--- src/rtl/dcs_result_requant_if.sv ---
// Stream bundle for dcs_result_requant: valid-only 32-bit word input,
// valid/ready byte output with shift exponent, last marker and sticky overflow.
interface dcs_result_requant_if #(
    parameter int unsigned IN_W  = 32,
    parameter int unsigned OUT_W = 8
);
    logic             in_valid;
    logic [IN_W-1:0]  in_data;
    logic             out_valid;
    logic             out_ready;
    logic [OUT_W-1:0] out_data;
    logic [4:0]       out_shift;
    logic             out_last;
    logic             overflow;

    // Requantiser side
    modport slave (
        input  in_valid, in_data, out_ready,
        output out_valid, out_data, out_shift, out_last, overflow
    );

    // Producer/consumer side
    modport master (
        output in_valid, in_data, out_ready,
        input  out_valid, out_data, out_shift, out_last, overflow
    );
endinterface

--- src/rtl/dcs_result_requant.sv ---
// Burst requantiser: captures N-word result bursts into a two-bank buffer,
// picks one power-of-two shift per burst so the burst max fits in OUT_W bits,
// and streams the shifted bytes out over valid/ready.
// Optional macro RQ_ROUND_EN: round-half-up instead of truncation.
module dcs_result_requant #(
    parameter int unsigned N     = 8,
    parameter int unsigned IN_W  = 32,
    parameter int unsigned OUT_W = 8
) (
    input  logic                  clk,
    input  logic                  rst_n,
    dcs_result_requant_if.slave   bus
);
    localparam int unsigned CNT_W     = $clog2(N);
    localparam int unsigned SHIFT_W   = 5;
    localparam int          MAX_SHIFT = int'(IN_W - OUT_W);
    localparam logic [IN_W-1:0] BYTE_MAX = IN_W'((1 << OUT_W) - 1);

    typedef enum logic [1:0] {IDLE, SCALE, SEND} state_t;

    // Smallest shift that brings the burst max into OUT_W bits
    function automatic logic [SHIFT_W-1:0] pick_shift(input logic [IN_W-1:0] m);
        logic [SHIFT_W-1:0] s;
        s = SHIFT_W'(MAX_SHIFT);
        for (int i = MAX_SHIFT; i >= 0; i--) begin
            if ((m >> i) <= BYTE_MAX) s = SHIFT_W'(i);
        end
        return s;
    endfunction

    // Shift one word down to a byte, one bit of headroom for the rounding carry
    function automatic logic [OUT_W-1:0] requant(input logic [IN_W-1:0] x,
                                                 input logic [SHIFT_W-1:0] s);
        logic [IN_W:0] sum;
        logic [IN_W:0] y;
`ifdef RQ_ROUND_EN
        sum = {1'b0, x} + ((s != '0) ? ((IN_W+1)'(1) << (s - SHIFT_W'(1))) : '0);
`else
        sum = {1'b0, x};
`endif
        y = sum >> s;
        if (y > (IN_W+1)'(BYTE_MAX)) return '1;
        return y[OUT_W-1:0];
    endfunction

    // Buffer and capture state
    logic [IN_W-1:0]  bank_mem [2][N];
    logic [IN_W-1:0]  bank_max_q [2];
    logic [1:0]       full_q;
    logic [CNT_W-1:0] wr_cnt_q;
    logic             wr_bank_q;
    logic             drop_q;
    logic [IN_W-1:0]  run_max_q;
    logic             overflow_q;

    // Output side state
    state_t             state_q, state_d;
    logic [CNT_W-1:0]   rd_cnt_q, rd_cnt_d;
    logic               rd_bank_q, rd_bank_d;
    logic               out_valid_q, out_valid_d;
    logic [OUT_W-1:0]   out_data_q, out_data_d;
    logic [SHIFT_W-1:0] out_shift_q, out_shift_d;
    logic               out_last_q, out_last_d;
    logic               rd_free_c;

    logic               accept_c;
    logic               wr_last_c;
    logic               bank_set_c;
    logic [IN_W-1:0]    run_max_c;
    logic [SHIFT_W-1:0] shift_c;
    logic [CNT_W-1:0]   rd_cnt_inc_c;

    // Burst acceptance is decided on the first beat from the registered full flag
    assign accept_c   = (wr_cnt_q == '0) ? !full_q[wr_bank_q] : !drop_q;
    assign wr_last_c  = (wr_cnt_q == CNT_W'(N - 1));
    assign bank_set_c = bus.in_valid && accept_c && wr_last_c;
    assign run_max_c  = (wr_cnt_q == '0)          ? bus.in_data :
                        (bus.in_data > run_max_q) ? bus.in_data : run_max_q;
    assign shift_c      = pick_shift(bank_max_q[rd_bank_q]);
    assign rd_cnt_inc_c = rd_cnt_q + CNT_W'(1);

    // Capture counters, running max and sticky overflow
    always_ff @(posedge clk or negedge rst_n) begin
        if (!rst_n) begin
            wr_cnt_q   <= '0;
            wr_bank_q  <= 1'b0;
            drop_q     <= 1'b0;
            run_max_q  <= '0;
            overflow_q <= 1'b0;
            for (int b = 0; b < 2; b++) bank_max_q[b] <= '0;
        end else if (bus.in_valid) begin
            wr_cnt_q <= wr_last_c ? '0 : wr_cnt_q + CNT_W'(1);
            drop_q   <= !accept_c;
            if (accept_c) begin
                run_max_q <= run_max_c;
                if (wr_last_c) begin
                    bank_max_q[wr_bank_q] <= run_max_c;
                    wr_bank_q             <= ~wr_bank_q;
                end
            end else begin
                overflow_q <= 1'b1;
            end
        end
    end

    // Word storage, no reset needed: contents are qualified by the full flags
    always_ff @(posedge clk) begin
        if (bus.in_valid && accept_c) bank_mem[wr_bank_q][wr_cnt_q] <= bus.in_data;
    end

    // Bank full flags: set by capture, cleared by the last output handshake
    always_ff @(posedge clk or negedge rst_n) begin
        if (!rst_n) begin
            full_q <= '0;
        end else begin
            for (int b = 0; b < 2; b++) begin
                if (bank_set_c && (wr_bank_q == 1'(b))) full_q[b] <= 1'b1;
                else if (rd_free_c && (rd_bank_q == 1'(b))) full_q[b] <= 1'b0;
            end
        end
    end

    // Output FSM and registered output stage
    always_ff @(posedge clk or negedge rst_n) begin
        if (!rst_n) begin
            state_q     <= IDLE;
            rd_cnt_q    <= '0;
            rd_bank_q   <= 1'b0;
            out_valid_q <= 1'b0;
            out_data_q  <= '0;
            out_shift_q <= '0;
            out_last_q  <= 1'b0;
        end else begin
            state_q     <= state_d;
            rd_cnt_q    <= rd_cnt_d;
            rd_bank_q   <= rd_bank_d;
            out_valid_q <= out_valid_d;
            out_data_q  <= out_data_d;
            out_shift_q <= out_shift_d;
            out_last_q  <= out_last_d;
        end
    end

    // Next-state and next-output logic; outputs hold unless a handshake advances them
    always_comb begin
        state_d     = state_q;
        rd_cnt_d    = rd_cnt_q;
        rd_bank_d   = rd_bank_q;
        out_valid_d = out_valid_q;
        out_data_d  = out_data_q;
        out_shift_d = out_shift_q;
        out_last_d  = out_last_q;
        rd_free_c   = 1'b0;
        case (state_q)
            IDLE: begin
                if (full_q[rd_bank_q]) state_d = SCALE;
            end
            SCALE: begin
                out_shift_d = shift_c;
                out_data_d  = requant(bank_mem[rd_bank_q][0], shift_c);
                out_last_d  = 1'b0;
                out_valid_d = 1'b1;
                rd_cnt_d    = '0;
                state_d     = SEND;
            end
            SEND: begin
                if (out_valid_q && bus.out_ready) begin
                    if (rd_cnt_q == CNT_W'(N - 1)) begin
                        rd_free_c   = 1'b1;
                        rd_bank_d   = ~rd_bank_q;
                        rd_cnt_d    = '0;
                        out_valid_d = 1'b0;
                        out_last_d  = 1'b0;
                        state_d     = IDLE;
                    end else begin
                        rd_cnt_d   = rd_cnt_inc_c;
                        out_data_d = requant(bank_mem[rd_bank_q][rd_cnt_inc_c], out_shift_q);
                        out_last_d = (rd_cnt_inc_c == CNT_W'(N - 1));
                    end
                end
            end
            default: state_d = IDLE;
        endcase
    end

    assign bus.out_valid = out_valid_q;
    assign bus.out_data  = out_data_q;
    assign bus.out_shift = out_shift_q;
    assign bus.out_last  = out_last_q;
    assign bus.overflow  = overflow_q;
endmodule
--- src/flat_wrapper.sv ---
// flat-port wrapper written by rule: the top's interface ports become plain ports
module dcs_result_requant_flat 
#(
    parameter int unsigned N     = 8,
    parameter int unsigned IN_W  = 32,
    parameter int unsigned OUT_W = 8
)
  (clk, rst_n, bus_in_valid, bus_in_data, bus_out_ready, bus_out_valid, bus_out_data, bus_out_shift, bus_out_last, bus_overflow);
  dcs_result_requant_if #(.IN_W(IN_W), .OUT_W(OUT_W)) bus_i ();
  input  logic clk;
  input  logic rst_n;
  input wire logic [$bits(bus_i.in_valid)-1:0] bus_in_valid;
  input wire logic [$bits(bus_i.in_data)-1:0] bus_in_data;
  input wire logic [$bits(bus_i.out_ready)-1:0] bus_out_ready;
  output wire logic [$bits(bus_i.out_valid)-1:0] bus_out_valid;
  output wire logic [$bits(bus_i.out_data)-1:0] bus_out_data;
  output wire logic [$bits(bus_i.out_shift)-1:0] bus_out_shift;
  output wire logic [$bits(bus_i.out_last)-1:0] bus_out_last;
  output wire logic [$bits(bus_i.overflow)-1:0] bus_overflow;
  assign bus_i.in_valid = bus_in_valid;
  assign bus_i.in_data = bus_in_data;
  assign bus_i.out_ready = bus_out_ready;
  assign bus_out_valid = bus_i.out_valid;
  assign bus_out_data = bus_i.out_data;
  assign bus_out_shift = bus_i.out_shift;
  assign bus_out_last = bus_i.out_last;
  assign bus_overflow = bus_i.overflow;
  dcs_result_requant #(.N(N), .IN_W(IN_W), .OUT_W(OUT_W)) u_core (.clk(clk), .rst_n(rst_n), .bus(bus_i));
endmodule
--- config.mk ---
export PLATFORM = ihp-sg13g2
export DESIGN_NAME = dcs_result_requant_flat
export DESIGN_NICKNAME = d
export VERILOG_FILES = /design/src/rtl/dcs_result_requant_if.sv /design/src/rtl/dcs_result_requant.sv /design/src/flat_wrapper.sv
export SDC_FILE = /design/constraint.sdc
export NUM_CORES = 1
export LEC_CHECK = 0
export BUFFER_PORTS_ARGS = -buffer_cell sg13g2_buf_2
export CORE_AREA = 18 18 344 347
export DETAILED_ROUTE_END_ITERATION = 8
export DIE_AREA = 0 0 362 365
export MAX_ROUTING_LAYER = Metal4
export PLACE_DENSITY = 0.79
export SLEW_MARGIN = 40
export SYNTH_ARGS = -nofsm -noshare
export SYNTH_HDL_FRONTEND = slang
export SYNTH_SLANG_ARGS = --single-unit
--- constraint.sdc ---
create_clock -name clk -period 2.95 [get_ports clk]
set_input_delay 0.885 -clock clk [delete_from_list [all_inputs] [get_ports clk]]
set_output_delay 0.885 -clock clk [all_outputs]
set_load 0.02 [all_outputs]
# Word level (Yosys, flattened, before mapping)
# Memories as Yosys holds them, arrays and structs flattened.
# Index checks and enable logic that the tools add are counted.
# W data, S select, Z words.
# op_classes
add_sub_neg	2
order_cmp	35
eq_ne	9
shift	2
n_mux	78
n_bitwise	7
reduce_logical	25
# ops
op	n
$mux W32	9
$mux W256	1
$mux W5	23
$bmux W32 S3	1
$demux W32 S3	1
$gt A33 B8 Y1 const B	2
$shr A32 B5 Y33	2
$bwmux W64	1
$mux W8	6
$demux W32 S1	1
$gt A32 B32 Y1	1
$le A32 B8 Y1 const B	1
$le A31 B8 Y1 const B	1
$le A30 B8 Y1 const B	1
$le A29 B8 Y1 const B	1
$le A28 B8 Y1 const B	1
$le A27 B8 Y1 const B	1
$le A26 B8 Y1 const B	1
$le A25 B8 Y1 const B	1
$le A24 B8 Y1 const B	1
$le A23 B8 Y1 const B	1
$mux W1	23
$le A22 B8 Y1 const B	1
$le A21 B8 Y1 const B	1
40 further kinds	75
# totals
regBits	125
ramBits	512
inputBits	36
n_memories	1
# memory_table
memory	depth	width	rd	rd_ports_with_merged_regs	write_ports	line	text
u_core.bank_mem	2	256	1	0	1	dcs_result_requant.sv:47	logic [IN_W-1:0] bank_mem [2][N];

# Logic depth before layout (Yosys ltp)
# Gate-level depths: netlist of the first run.
# logic_depth
depth_word	35
mapped_depth	22
depth_no_buf	13

# Worst setup path after synthesis of the first run
# OpenSTA, ideal clock, no wires.
# synth_timing
path_kind	input to register
start	input bus_in_data[19]
end	register u_core.run_max_q[28]
t_arrival_ps	2558
path_slack_ps	270
cell_stages	16
path_buffers	4
path_cell_list	buf_1 -> xor2_1 -> nor4_1 -> a221oi_1 -> nand2b_1 -> a21oi_1 -> o21ai_1 -> o21ai_1 -> a221oi_1 -> o21ai_1 -> a21oi_1 -> buf_1 -> nor2_1 -> buf_1 -> buf_1 -> mux2_1
# synth_via
elab_chain_len	3
# synth_rtl
item	line	text
start, declared	flat_wrapper.sv:13	input wire logic [$bits(bus_i.in_data)-1:0] bus_in_data;
$gt A32 B32 Y1	dcs_result_requant.sv:78	(bus.in_data > run_max_q) ? bus.in_data : run_max_q;
$mux W32	dcs_result_requant.sv:78	
$mux W32	dcs_result_requant.sv:77	assign run_max_c = (wr_cnt_q == '0) ? bus.in_data :
end signal, assigned	dcs_result_requant.sv:95	run_max_q <= run_max_c;
end, declared	dcs_result_requant.sv:53	logic [IN_W-1:0] run_max_q;
# Every way passes these cells.
# A chain may end at the register's enable or synchronous reset.

# Final worst setup path of the first run
# layout_timing
start	register u_core.rd_bank_q
end	register u_core.out_data_q[3], in the netlist u_core.bus.out_data[3]
# layout_via
elab_chain_len	35
# layout_rtl
item	line	text
start, declared	dcs_result_requant.sv:59	logic rd_bank_q, rd_bank_d;
start signal, assigned	dcs_result_requant.sv:136	rd_bank_q <= rd_bank_d;
$not A1 Y2 (not written as such)	dcs_result_requant.sv:79	assign shift_c = pick_shift(bank_max_q[rd_bank_q]);
$mux W32 (not written as such) (3 in a row)	dcs_result_requant.sv:79	
$le A9 B8 Y1	dcs_result_requant.sv:26	if ((m >> i) <= BYTE_MAX) s = SHIFT_W'(i);
$mux W4	dcs_result_requant.sv:26	
$mux W5 (23 in a row)	dcs_result_requant.sv:26	
$shr A32 B5 Y33	dcs_result_requant.sv:41	y = sum >> s;
$gt A33 B8 Y1	dcs_result_requant.sv:42	if (y > (IN_W+1)'(BYTE_MAX)) return '1;
$mux W1	dcs_result_requant.sv:42	
$mux W1	dcs_result_requant.sv:154	case (state_q)
$mux W8	dcs_result_requant.sv:43	return y[OUT_W-1:0];
$pmux W8 S2 *	dcs_result_requant.sv:154	
end signal, assigned	dcs_result_requant.sv:138	out_data_q <= out_data_d;
end, declared	dcs_result_requant.sv:61	logic [OUT_W-1:0] out_data_q, out_data_d;
# Every way passes the cells marked *; elsewhere a longest branch is shown, timed or not. The select of a mux whose other input is x is not followed.

==> results of run 1 <==
[logic make-up after synthesis]
group / count (synthesis)
flops: 621
buf+inv: 388
compound gates: 512
simple gates: 734
mux: 818
other cells: 1
xor+xnor: 16
[synthesized netlist by cell type, types with 5 or more instances]
master / n / area share (%)
or2_1: 20 / 0.29
buf_4: 42 / 0.97
nor3_1: 66 / 0.95
inv_1: 44 / 0.38
mux2_2: 6 / 0.19
or4_1: 7 / 0.16
nand3b_1: 14 / 0.28
a221oi_1: 70 / 1.6
nand4_1: 26 / 0.45
a22oi_1: 61 / 1.0
and3_1: 8 / 0.16
nor2_2: 5 / 0.086
buf_2: 40 / 0.58
a21oi_2: 7 / 0.16
mux4_1: 78 / 4.7
nor4_2: 10 / 0.35
nand2_1: 184 / 2.1
a21oi_1: 138 / 2.0
nand2b_1: 65 / 0.93
nor2b_1: 52 / 0.75
xnor2_1: 8 / 0.18
nor2_1: 119 / 1.4
buf_8: 32 / 1.2
dfrbpq_1: 621 / 48
buf_16: 12 / 0.86
and4_1: 8 / 0.18
buf_1: 213 / 2.5
nand2_2: 5 / 0.086
nor4_1: 29 / 0.50
nand3_1: 37 / 0.53
o21ai_1: 189 / 2.7
and2_1: 65 / 0.93
mux2_1: 734 / 21
or3_1: 7 / 0.14
xor2_1: 8 / 0.18
a21o_1: 47 / 0.95
[state kept, by name, summed over array words and instances (netlist names), 2 cells and up]
name / cells
u_core.wr_cnt_q: 3
u_core.state_q: 2
u_core.bank_max_q: 48
u_core.full_q: 2
u_core.bank_mem: 512
u_core.run_max_q: 32
u_core.bus.out_shift: 5
u_core.bus.out_data: 8
u_core.rd_cnt_q: 3
[worst reg2reg max path, delay by kind of cell (launching register included)]
| family | cells | stage delay (ps) |
|---|---|---|
| buffers and inverters | 6 | 670 |
| DFF | 1 | 190 |
| AOI/OAI and AO/OA | 7 | 880 |
| and+or+nand+nor | 6 | 940 |
[area by class of cell]
cell class                      instances  area [sq um]  share of cell area (%)
Sequential cell                       621         30400                    41.8
Multi-Input combinational cell       2080         28600                    39.3
Timing Repair Buffer                  600          5300                    7.29
Clock buffer                           98          4420                    6.08
Tie cell                              512          3720                    5.11
Inverter                               49           281                   0.387
Antenna cell                            1          5.44                 0.00748
[power groups by stage]
stage	Combinational (uW)	Clock (uW)	Sequential, uW
global route	18100	7600	18400
detailed placement	16300	0	18200
CTS	16500	7310	18200
floorplan	12500	0	17600
global placement	16000	0	18100
finish	17100	7320	18200
[through the flow]
stage,worst slack (ps),instance area (sq um),std cells,TNS [ps],utilization [%]
final,147,72800,3961,0,68.8
after global routing,4.35,72800,3961,0,68.8
after CTS,31.5,72500,3943,0,68.5
after detailed placement,-45.6,68100,3845,-711,64.3
after global placement,-90.9,68100,3845,-3660,64.3
after floorplan,270,66800,3601,0,-
[cell usage in the layout (no fill, tap or decap), types with 26 or more instances in the layout]
master,netlist,final
mux2_1,734,734
dfrbpq_1,621,620
tiehi,1,512
buf_1,213,407
o21ai_1,189,189
nand2_1,184,183
a21oi_1,138,138
buf_2,40,135
nor2_1,119,119
buf_16,12,97
mux4_1,78,78
a221oi_1,70,70
nor3_1,66,65
nand2b_1,65,65
and2_1,65,64
a22oi_1,61,61
nor2b_1,52,51
a21o_1,47,45
inv_1,44,43
nand3_1,37,37
buf_8,32,32
nor4_1,29,27
buf_4,42,27
nand4_1,26,26
[routing by layer]
layer	share of wire [%]	up-vias	global-route usage (%)	wire, um
Metal4	6.4	0	0.884	9400
Metal1	-	12900	-	-
Metal3	46	1341	23.5	67300
Metal5	0	-	-	0
Metal2	48	13200	34.2	70900
[how the worst min path moves through the flow]
| stage | startpoint | slack [ps] | cells after the start | to |
|---|---|---|---|---|
| 2_1_floorplan | u_core.state_q[1] | 260 | 1 | u_core.state_q[0] |
| 3_3_place_gp | u_core.bank_mem[1][240] | 270 | 2 | u_core.bank_mem[1][240] |
| 3_5_place_dp | u_core.bank_mem[1][219] | 280 | 2 | u_core.bank_mem[1][219] |
| 4_1_cts | u_core.bank_mem[0][59] | 280 | 2 | u_core.bank_mem[0][59] |
| 5_1_grt | u_core.bank_mem[0][240] | 300 | 2 | u_core.bank_mem[0][240] |
| 6_report | u_core.bank_mem[1][219] | 290 | 2 | u_core.bank_mem[1][219] |
[repair_timing]
action | 4_1_cts | 5_1_grt
setup buffers | 0 | 17
setup endpoints to repair | 0 | 8
endpoints found under the hold margin | 0 | 0
resized for setup | 0 | 37
==> out/metrics.yaml, run 1 <==
worst_setup_path:
  critPathArrivalTime_ps: 3020
  worstReg2RegStart: "u_core.rd_bank_q"
  reg2reg_depth: 19
  timing.critical_path.slowest_cell_delay_ps: 290
  path_cells: "buf_8 -> buf_1 -> buf_1 -> nor3_2 -> a21oi_1 -> a221oi_1 -> nand3b_1 -> buf_8 -> buf_2 -> a21oi_1 -> nor4_1 -> nor2_1 -> a221oi_1 -> nor4_2 -> buf_1 -> and2_1 -> a21o_1 -> a21o_1 -> a22oi_1"
  worst_setup_path_end_kind: "flop"
  cp_max_fo: 8
  cp_slowest_cell: "nor4_1"
  r2r_end: "u_core.bus.out_data[3]"
  worst-path-buf-inv: 6
  path_depth: 19
  worstSetupStartpoint: "u_core.rd_bank_q"
  crit_end: "u_core.bus.out_data[3]"
  rrSetupSlack_ps: 150
  crit_type: "flop to flop"
  critPathRequiredTime_ps: 3170
  cp_common_cell: "buf_1"
  path_delay_family: "simple AND/OR/NAND/NOR gates"
  start_kind: "flop"
detailed_routing:
  dr.pass1.iters: 5
  routed_wl_mm: 148
  avgViaCountPerCell: 6.93
  drc: 0
  drt_iter0_markers: 2291
  vias: 27500
  wl_per_cell_um: 37.3
  antenna_left: 0
yosys:
  postSynthCellCount: 3090
  synth_compound_area_share_pct: 8.47
  syn_area_sq_um: 63100
  ys.flop_type: "dfrbpq_1"
  muxShareOfSynthArea_pct: 26.0
  yosys.cell_types.count: 43
  synth-xor-area-share_pct: 0.368
  synth_warnings: 1
  ys_ff_latch: 621
  synth_comb_area_leader: "multiplexers"
  synth.avg_cell_area_sq_um: 20.4
  yosysSeqAreaShare_pct: 48.2
  synth-simple-area-share_pct: 10.4
timing:
  whs_ps: 286
  rsz0062_at_grt: "false"
  fin_crit_ps: 2800
  hold_viol: 0
  fin_crit_sh_pct: 95.0
  max_freq_mhz: 357
  worst_slew_pin_slew_ps: 522
  fin_worst_skew_ps: 23.6
  drv_fanout: 1
  setup_violations: 0
  maxSlewHeadroom_pct: 79.2
  slew_violations: 0
placed_design:
  hpwlAfterDp_mm: 116
  portBuffers: 51
  gp_congestion: 0.713
run_status:
  outcome: "finished with violations"
  failed_checks: "max-fanout violations"
global_route:
  grt_overflow: 0
  grt_pass1_wl_mm: 217
  grtUsageTotal_pct: 19.8
  antenna_found_initial: 1
  grt_max_degree: 17
  grt_pass1_vias: 27500
pwr:
  total_power_uw: 42700
  sequentialPowerShare_pct: 42.7
  p_clk_share_pct: 17.2
  vdd_drop_max_mv: 12.1
  p_leak_uw: 2.61
  p_switching_uw: 12900
  p_int_uw: 29700
  powerDensity_nw_per_um2: 587
  swShare_pct: 30.3
  pwr-share-comb_pct: 40.1
final_layout:
  layout.nets: 3995
  fillerInstances: 4536
  drive_gt1_share_pct: 8.74
  area_delta_synth_final_pct: 15.3
clock_network:
  clk_pin_slew_ps: 20
  ctsHoldBuffers: 0
  cts_inserted_buffers: 95
  cts_buffer_depth: 3
  cts_max_level: 4
  cts-root-buf: "buf_16"
  cts_tree: "done"
  clock_latency_ps: 350
  cts.sinks: 621
die:
  start_util_pct: 59.6
  die_width_um: 362
  coreArea_sq_um: 106000
  io_pins: 52
  std_cell_rows: 86
  die_area_sq_um: 132000
  taps: 0
  die_y_um: 365
min_path:
  hold_class: "flop to flop"
run:
  drv_cap: 0
(Power assumes the default switching activity.)
==> run 2, diff against run 1 <==
--- a/config.mk
+++ b/config.mk
@@ -5,12 +5,13 @@
 export SDC_FILE = /design/constraint.sdc
 export NUM_CORES = 1
 export LEC_CHECK = 0
+export ABC_AREA = 1
 export BUFFER_PORTS_ARGS = -buffer_cell sg13g2_buf_2
-export CORE_AREA = 18 18 344 347
+export CORE_AREA = 18 18 333 336
 export DETAILED_ROUTE_END_ITERATION = 8
-export DIE_AREA = 0 0 362 365
+export DIE_AREA = 0 0 351 354
 export MAX_ROUTING_LAYER = Metal4
-export PLACE_DENSITY = 0.79
+export PLACE_DENSITY = 0.8
 export SLEW_MARGIN = 40
 export SYNTH_ARGS = -nofsm -noshare
 export SYNTH_HDL_FRONTEND = slang
==> out/metrics.yaml, run 2 <==
yosys:
  synth.avg_cell_area_sq_um: 14.9  # -27%
  synth_area_leaders: "dfrbpq_1 52%, nand2_1 11%, o21ai_1 11%"
  yosys-top-cells-count: "934 x nand2_1, 731 x o21ai_1, 621 x dfrbpq_1, 240 x nand3_1, 213 x a21oi_1"
  synth_top_area_share_pct: 51.5  # +3.3 points
  yosys.cell_types.count: 37  # -14%
  postSynthCellCount: 3953  # +28%
  synth_warnings: 1  # unchanged
  synth.most_common_cell: "nand2_1"
  synth.largest_area_cell: "dfrbpq_1"
  yosysSeqAreaShare_pct: 51.5  # +3.3 points
  syn_area_sq_um: 59100  # -6.4%
  ys.flop_type: "dfrbpq_1"
  ys_ff_latch: 621  # unchanged
final_layout:
  layout_common_cells: "931 x nand2_1, 731 x o21ai_1, 620 x dfrbpq_1"
  layout.nets: 4898  # +23%
  drive_gt1_share_pct: 7.11  # -1.6 points
  final_area_sq_um: 69200  # -4.8%
  layout_commonest_cell: "nand2_1"
  n_antenna_cell: 0  # -1
  largest_reg_flops: 512  # unchanged
  multiInputGateArea_sq_um: 24500  # -15%
  area_delta_synth_final_pct: 17.2
  top_register: "u_core.bank_mem"
  largestRegisters: "u_core.bank_mem x512, u_core.bank_max_q x48, u_core.run_max_q x32"
  fillerInstances: 4659  # +2.7%
  regArea_sq_um: 30400  # unchanged
worst_setup_path:
  cp_common_cell: "nand2_1"
  cp_max_fo: 8  # unchanged
  worst_setup_path_end_kind: "flop"
  start_kind: "flop"
  worst-path-buf-inv: 5  # -1
  cp_slowest_cell: "dfrbpq_1"
  timing.critical_path.slowest_cell_delay_ps: 230  # -60 ps
  path_delay_family: "simple AND/OR/NAND/NOR gates"
  critPathArrivalTime_ps: 2930  # -90 ps
  crit_type: "flop to flop"
  critPathRequiredTime_ps: 3170  # about the same
timing:
  fin_crit_ps: 2710  # -91.6 ps
  setup_violations: 0  # unchanged
  maxSlewHeadroom_pct: 76.0  # -3.2 points
  fin_crit_sh_pct: 91.9  # -3.1 points
  drv_fanout: 1  # unchanged
  worst_slew_pin_slew_ps: 602  # +80.5 ps
  fin_worst_skew_ps: 10.4  # -13.1 ps
  max_freq_mhz: 369  # +3.4%
  setup_slack_ps: 239  # +91.6 ps
  slew_violations: 0  # unchanged
  hold_viol: 0  # unchanged
die:
  die_y_um: 354  # -3.0%
  start_util_pct: 59.9  # +0.25 points
  io_pins: 52  # unchanged
  die_area_sq_um: 124000  # -6.0%
  die_width_um: 351  # -3.0%
  coreArea_sq_um: 98600  # -6.8%
  std_cell_rows: 83  # -3.5%
  taps: 0  # unchanged
detailed_routing:
  vias: 30800  # +12%
  drc: 0  # unchanged
  antenna_left: 0  # unchanged
  wl_metal4_mm: 11.1  # +18%
  wl_per_cell_um: 28.0  # -25%
  avgViaCountPerCell: 6.34  # -8.5%
  drt-metal2-wl_mm: 65.8  # -7.2%
  drt_iter0_markers: 2382  # +4.0%
  routed_wl_mm: 136  # -7.6%
  maxUsedRoutingLayer: "Metal4"
  dr_wl_metal3_mm: 59.5  # -12%
  dr.pass1.iters: 5  # unchanged
clock_network:
  cts_buffer_depth: 3  # unchanged
  cts_tree: "done"
  cts_max_level: 4  # unchanged
  cts_inserted_buffers: 95  # unchanged
  clock_latency_ps: 340  # about the same
  cts-root-buf: "buf_16"
  cts.sinks: 621  # unchanged
  clk_pin_slew_ps: 20  # about the same
  ctsHoldBuffers: 0  # unchanged
pwr:
  powerDensity_nw_per_um2: 576  # -1.9%
  total_power_uw: 39900  # -6.6%
  p_leak_uw: 2.25  # -14%
  vdd_drop_max_mv: 20.0  # +65%
placed_design:
  pre_cts_slack_ps: 29.2  # +74.8 ps
  gp_congestion: 0.692  # -2.9%
  portBuffers: 51  # unchanged
  hpwlAfterDp_mm: 104  # -9.5%
  place_area_sq_um: 64600  # -5.2%
global_route:
  grt_max_degree: 17  # unchanged
  antenna_found_initial: 0  # -1
  grt_overflow: 0  # unchanged
  grt_pass1_wl_mm: 207  # -4.5%
  grtUsageTotal_pct: 19.3  # -0.59 points
  grt_pass1_vias: 29500  # +7.3%
min_path:
  hold_class: "flop to flop"
run:
  drv_cap: 0  # unchanged
run_status:
  outcome: "finished with violations"
  failed_checks: "max-fanout violations"
-- run 2: final cells by class --
class / instances / area share, %
Inverter: 172 / 1.41
Multi-Input combinational cell: 2828 / 35.3
Sequential cell: 621 / 43.9
Clock buffer: 98 / 6.39
Tie cell: 512 / 5.37
Timing Repair Buffer: 632 / 7.58
-- run 2: cells by family after synthesis --
| family | after synthesis | synth area share [%] |
|---|---|---|
| mux | 22 | 0.676 |
| simple gates | 1685 | 22.7 |
| other cells | 1 | 0.0123 |
| buf+inv | 503 | 7.15 |
| compound gates | 1116 | 17.9 |
| flops | 621 | 51.5 |
| xor+xnor | 5 | 0.123 |
-- run 2: path summary, 6_finish.rpt --
check,from,end,slack [ps],cells after the start
min in group asynchronous,rst_n,u_core.run_max_q[11],900,2
hold reg to reg,u_core.bank_mem[1][27],u_core.bank_mem[1][27],280,2
setup reg to reg,u_core.rd_cnt_q[0],u_core.bus.out_data[5],240,27
max in group asynchronous,rst_n,u_core.rd_cnt_q[0],1410,4
setup / recovery,u_core.rd_cnt_q[0],u_core.bus.out_data[5],240,27
hold / removal,u_core.bank_mem[1][27],u_core.bank_mem[1][27],280,2
-- run 2: layer usage --
layer | vias to the layer above | GRT usage (%)
Metal5 | - | -
Metal4 | 0 | 1.00
Metal3 | 1416 | 22.1
Metal2 | 14400 | 34.0
Metal1 | 15000 | -
-- run 2: where the power goes --
part,total (uW),switching (uW),internal (uW)
logic,15000,9450,5520
clock network,7310,2510,4800
registers,17600,1330,16200
-- run 2: per-stage QoR --
step / hold WS [ps] / util, % / instances / TNS, ps
final: 284 / 70.2 / 4863 / 0
after global routing: 298 / 70.2 / 4863 / -19.7
after CTS: 284 / 69.9 / 4849 / 0
after detailed placement: 261 / 65.4 / 4751 / 0
after global placement: 268 / 65.4 / 4751 / 0
after floorplan: 239 / - / 4464 / 0
-- run 2: worst min-delay path, cell delays in order (launching register included) --
cell      delay [ps]
dfrbpq_1         170
nand2_1           40
o21ai_1           40
-- run 2: repair_timing --
item | CTS | global route
gates resized for setup | 0 | 39
hold endpoints to repair | 0 | 0
setup buffers | 0 | 14
setup endpoints to repair | 0 | 8
==> run 3, diff against run 2 <==
--- a/config.mk
+++ b/config.mk
@@ -6,12 +6,14 @@
 export NUM_CORES = 1
 export LEC_CHECK = 0
 export ABC_AREA = 1
+export ABC_CLOCK_PERIOD_IN_PS = 2950
 export BUFFER_PORTS_ARGS = -buffer_cell sg13g2_buf_2
 export CORE_AREA = 18 18 333 336
 export DETAILED_ROUTE_END_ITERATION = 8
 export DIE_AREA = 0 0 351 354
 export MAX_ROUTING_LAYER = Metal4
 export PLACE_DENSITY = 0.8
+export RECOVER_POWER = 50
 export SLEW_MARGIN = 40
 export SYNTH_ARGS = -nofsm -noshare
 export SYNTH_HDL_FRONTEND = slang
==> out/metrics.yaml, run 3 (synthesized netlist as in run 2, its figures left out) <==
run_status:
  outcome: "finished with violations"
  failed_checks: "max-fanout violations"
timing:
  setup_violations: 0  # unchanged
  setup_slack_ps: 226  # -12.6 ps
  slew_violations: 0  # unchanged
  fin_crit_ps: 2720  # +12.6 ps
  drv_fanout: 1  # unchanged
  worst_slew_pin_slew_ps: 651  # +49.1 ps
  tns_ps: 0  # unchanged
  max_freq_mhz: 367  # -0.46%
  fin_worst_skew_ps: 10.9  # +0.463 ps
  maxSlewHeadroom_pct: 74.0  # -2.0 points
  fin_crit_sh_pct: 92.3  # +0.43 points
  hold_viol: 0  # unchanged
worst_setup_path:
  worst_setup_path_end_kind: "flop"
  rrSetupSlack_ps: 230  # about the same
  crit_type: "flop to flop"
  critPathArrivalTime_ps: 2940  # about the same
  critPathRequiredTime_ps: 3170  # about the same
  reg2reg_depth: 22  # -19%
  start_kind: "flop"
  cp_max_fo: 8  # unchanged
global_route:
  grt_pass1_vias: 29500  # unchanged
  grt_overflow: 0  # unchanged
  grt_pass1_wl_mm: 207  # unchanged
  grt_max_degree: 17  # unchanged
  antenna_found_initial: 0  # unchanged
  grtUsageTotal_pct: 19.3  # unchanged
placed_design:
  hpwlAfterDp_mm: 104  # unchanged
  gp_congestion: 0.692  # unchanged
  pre_cts_slack_ps: 29.2  # unchanged
  placed_cells: 4751  # unchanged
  portBuffers: 51  # unchanged
detailed_routing:
  drt_iter0_markers: 2378  # -0.17%
  avgViaCountPerCell: 6.35  # +0.14%
  wl_per_cell_um: 28.0  # about the same
  routed_wl_mm: 136  # about the same
  vias: 30900  # +0.14%
  drc: 0  # unchanged
  dr.pass1.iters: 5  # unchanged
  antenna_left: 0  # unchanged
die:
  io_pins: 52  # unchanged
  die_width_um: 351  # unchanged
  die_area_sq_um: 124000  # unchanged
  die_y_um: 354  # unchanged
  std_cell_rows: 83  # unchanged
  start_util_pct: 59.9  # unchanged
  taps: 0  # unchanged
  coreArea_sq_um: 98600  # unchanged
final_layout:
  layout_commonest_cell: "nand2_1"
  n_antenna_cell: 0  # unchanged
  largestRegisters: "u_core.bank_mem x512, u_core.bank_max_q x48, u_core.run_max_q x32"
  final_util_pct: 70.1  # -0.13 points
  layout.nets: 4898  # unchanged
  layout_common_cells: "931 x nand2_1, 731 x o21ai_1, 620 x dfrbpq_1"
  top_register: "u_core.bank_mem"
  instances_no_fill: 4863  # unchanged
  area_delta_synth_final_pct: 17.0
  multiInputGateArea_sq_um: 24500  # unchanged
  drive_gt1_share_pct: 6.29  # -0.82 points
  fillerInstances: 4680  # +0.45%
  largest_reg_flops: 512  # unchanged
  regArea_sq_um: 30400  # unchanged
run:
  drv_cap: 0  # unchanged
pwr:
  p_leak_uw: 2.25  # about the same
  powerDensity_nw_per_um2: 576  # +0.14%
  total_power_uw: 39800  # about the same
  vdd_drop_max_mv: 20.0  # about the same
clock_network:
  ctsHoldBuffers: 0  # unchanged
  clk_pin_slew_ps: 20  # about the same
  cts-root-buf: "buf_16"
  cts_inserted_buffers: 95  # unchanged
  cts.sinks: 621  # unchanged
  cts_tree: "done"
  cts_max_level: 4  # unchanged
  cts_buffer_depth: 3  # unchanged
  clock_latency_ps: 340  # about the same
min_path:
  hold_class: "flop to flop"
  whs_path_depth: 2  # unchanged
run 3: per-layer routing:
metal   global-route usage, %  vias up  routed length, um
Metal5                      -        -                  0
Metal3                   22.1     1426              59400
Metal1                      -    15000                  -
Metal2                   34.0    14400              65900
Metal4                   1.00        0              10900
run 3: area by class of cell:
type / instances / share of cell area (%)
clock buffers: 98 / 6.40
inverters: 172 / 1.41
multi-input cells: 2828 / 35.4
flip-flops and latches: 621 / 44.0
tie cells: 512 / 5.38
repair buffers: 632 / 7.41
run 3: repair_timing:
item                       CTS  global route
hold endpoints to repair     0             0
setup endpoints to repair    0             8
setup buffers                0            14
resized for setup            0            39
run 3: worst max-delay path, stage by stage, from the launching register on:
cell and delay [ps]:
dfrbpq_2 230, buf_1 140, buf_1 150, nand2b_1 80, o21ai_1 60, nand4_1 130, buf_4 110, nor3_2 130
nand4_1 200, buf_2 170, buf_2 140, nand3_1 80, nand2_1 90, nand2_1 70, nand2b_1 70, nor2b_1 70
nand3_1 100, nor2_1 100, nand2_2 70, a21oi_2 160, nand3_1 140, nand2_1 80, nand2_2 50
run 3: per-stage QoR:
| step | hold slack, ps | instance area (sq um) |
|---|---|---|
| after floorplan | 239 | 62800 |
| after global placement | 268 | 64600 |
| after detailed placement | 261 | 64600 |
| after CTS | 284 | 69000 |
| after global routing | 298 | 69100 |
| final | 283 | 69100 |
run 3: power by group:
group	internal [uW]	switching, uW	total, uW
clock	4800	2520	7320
sequential	16200	1330	17600
combinational	5490	9450	14900
run 3: path summary, 6_finish.rpt:
kind,start,to
max in group asynchronous,rst_n,u_core.rd_cnt_q[0]
min in group asynchronous,rst_n,u_core.run_max_q[11]
setup / recovery,u_core.rd_bank_q,u_core.bus.out_data[5]
hold / removal,u_core.bank_mem[1][27],u_core.bank_mem[1][27]
setup reg to reg,u_core.rd_bank_q,u_core.bus.out_data[5]
hold reg to reg,u_core.bank_mem[1][27],u_core.bank_mem[1][27]
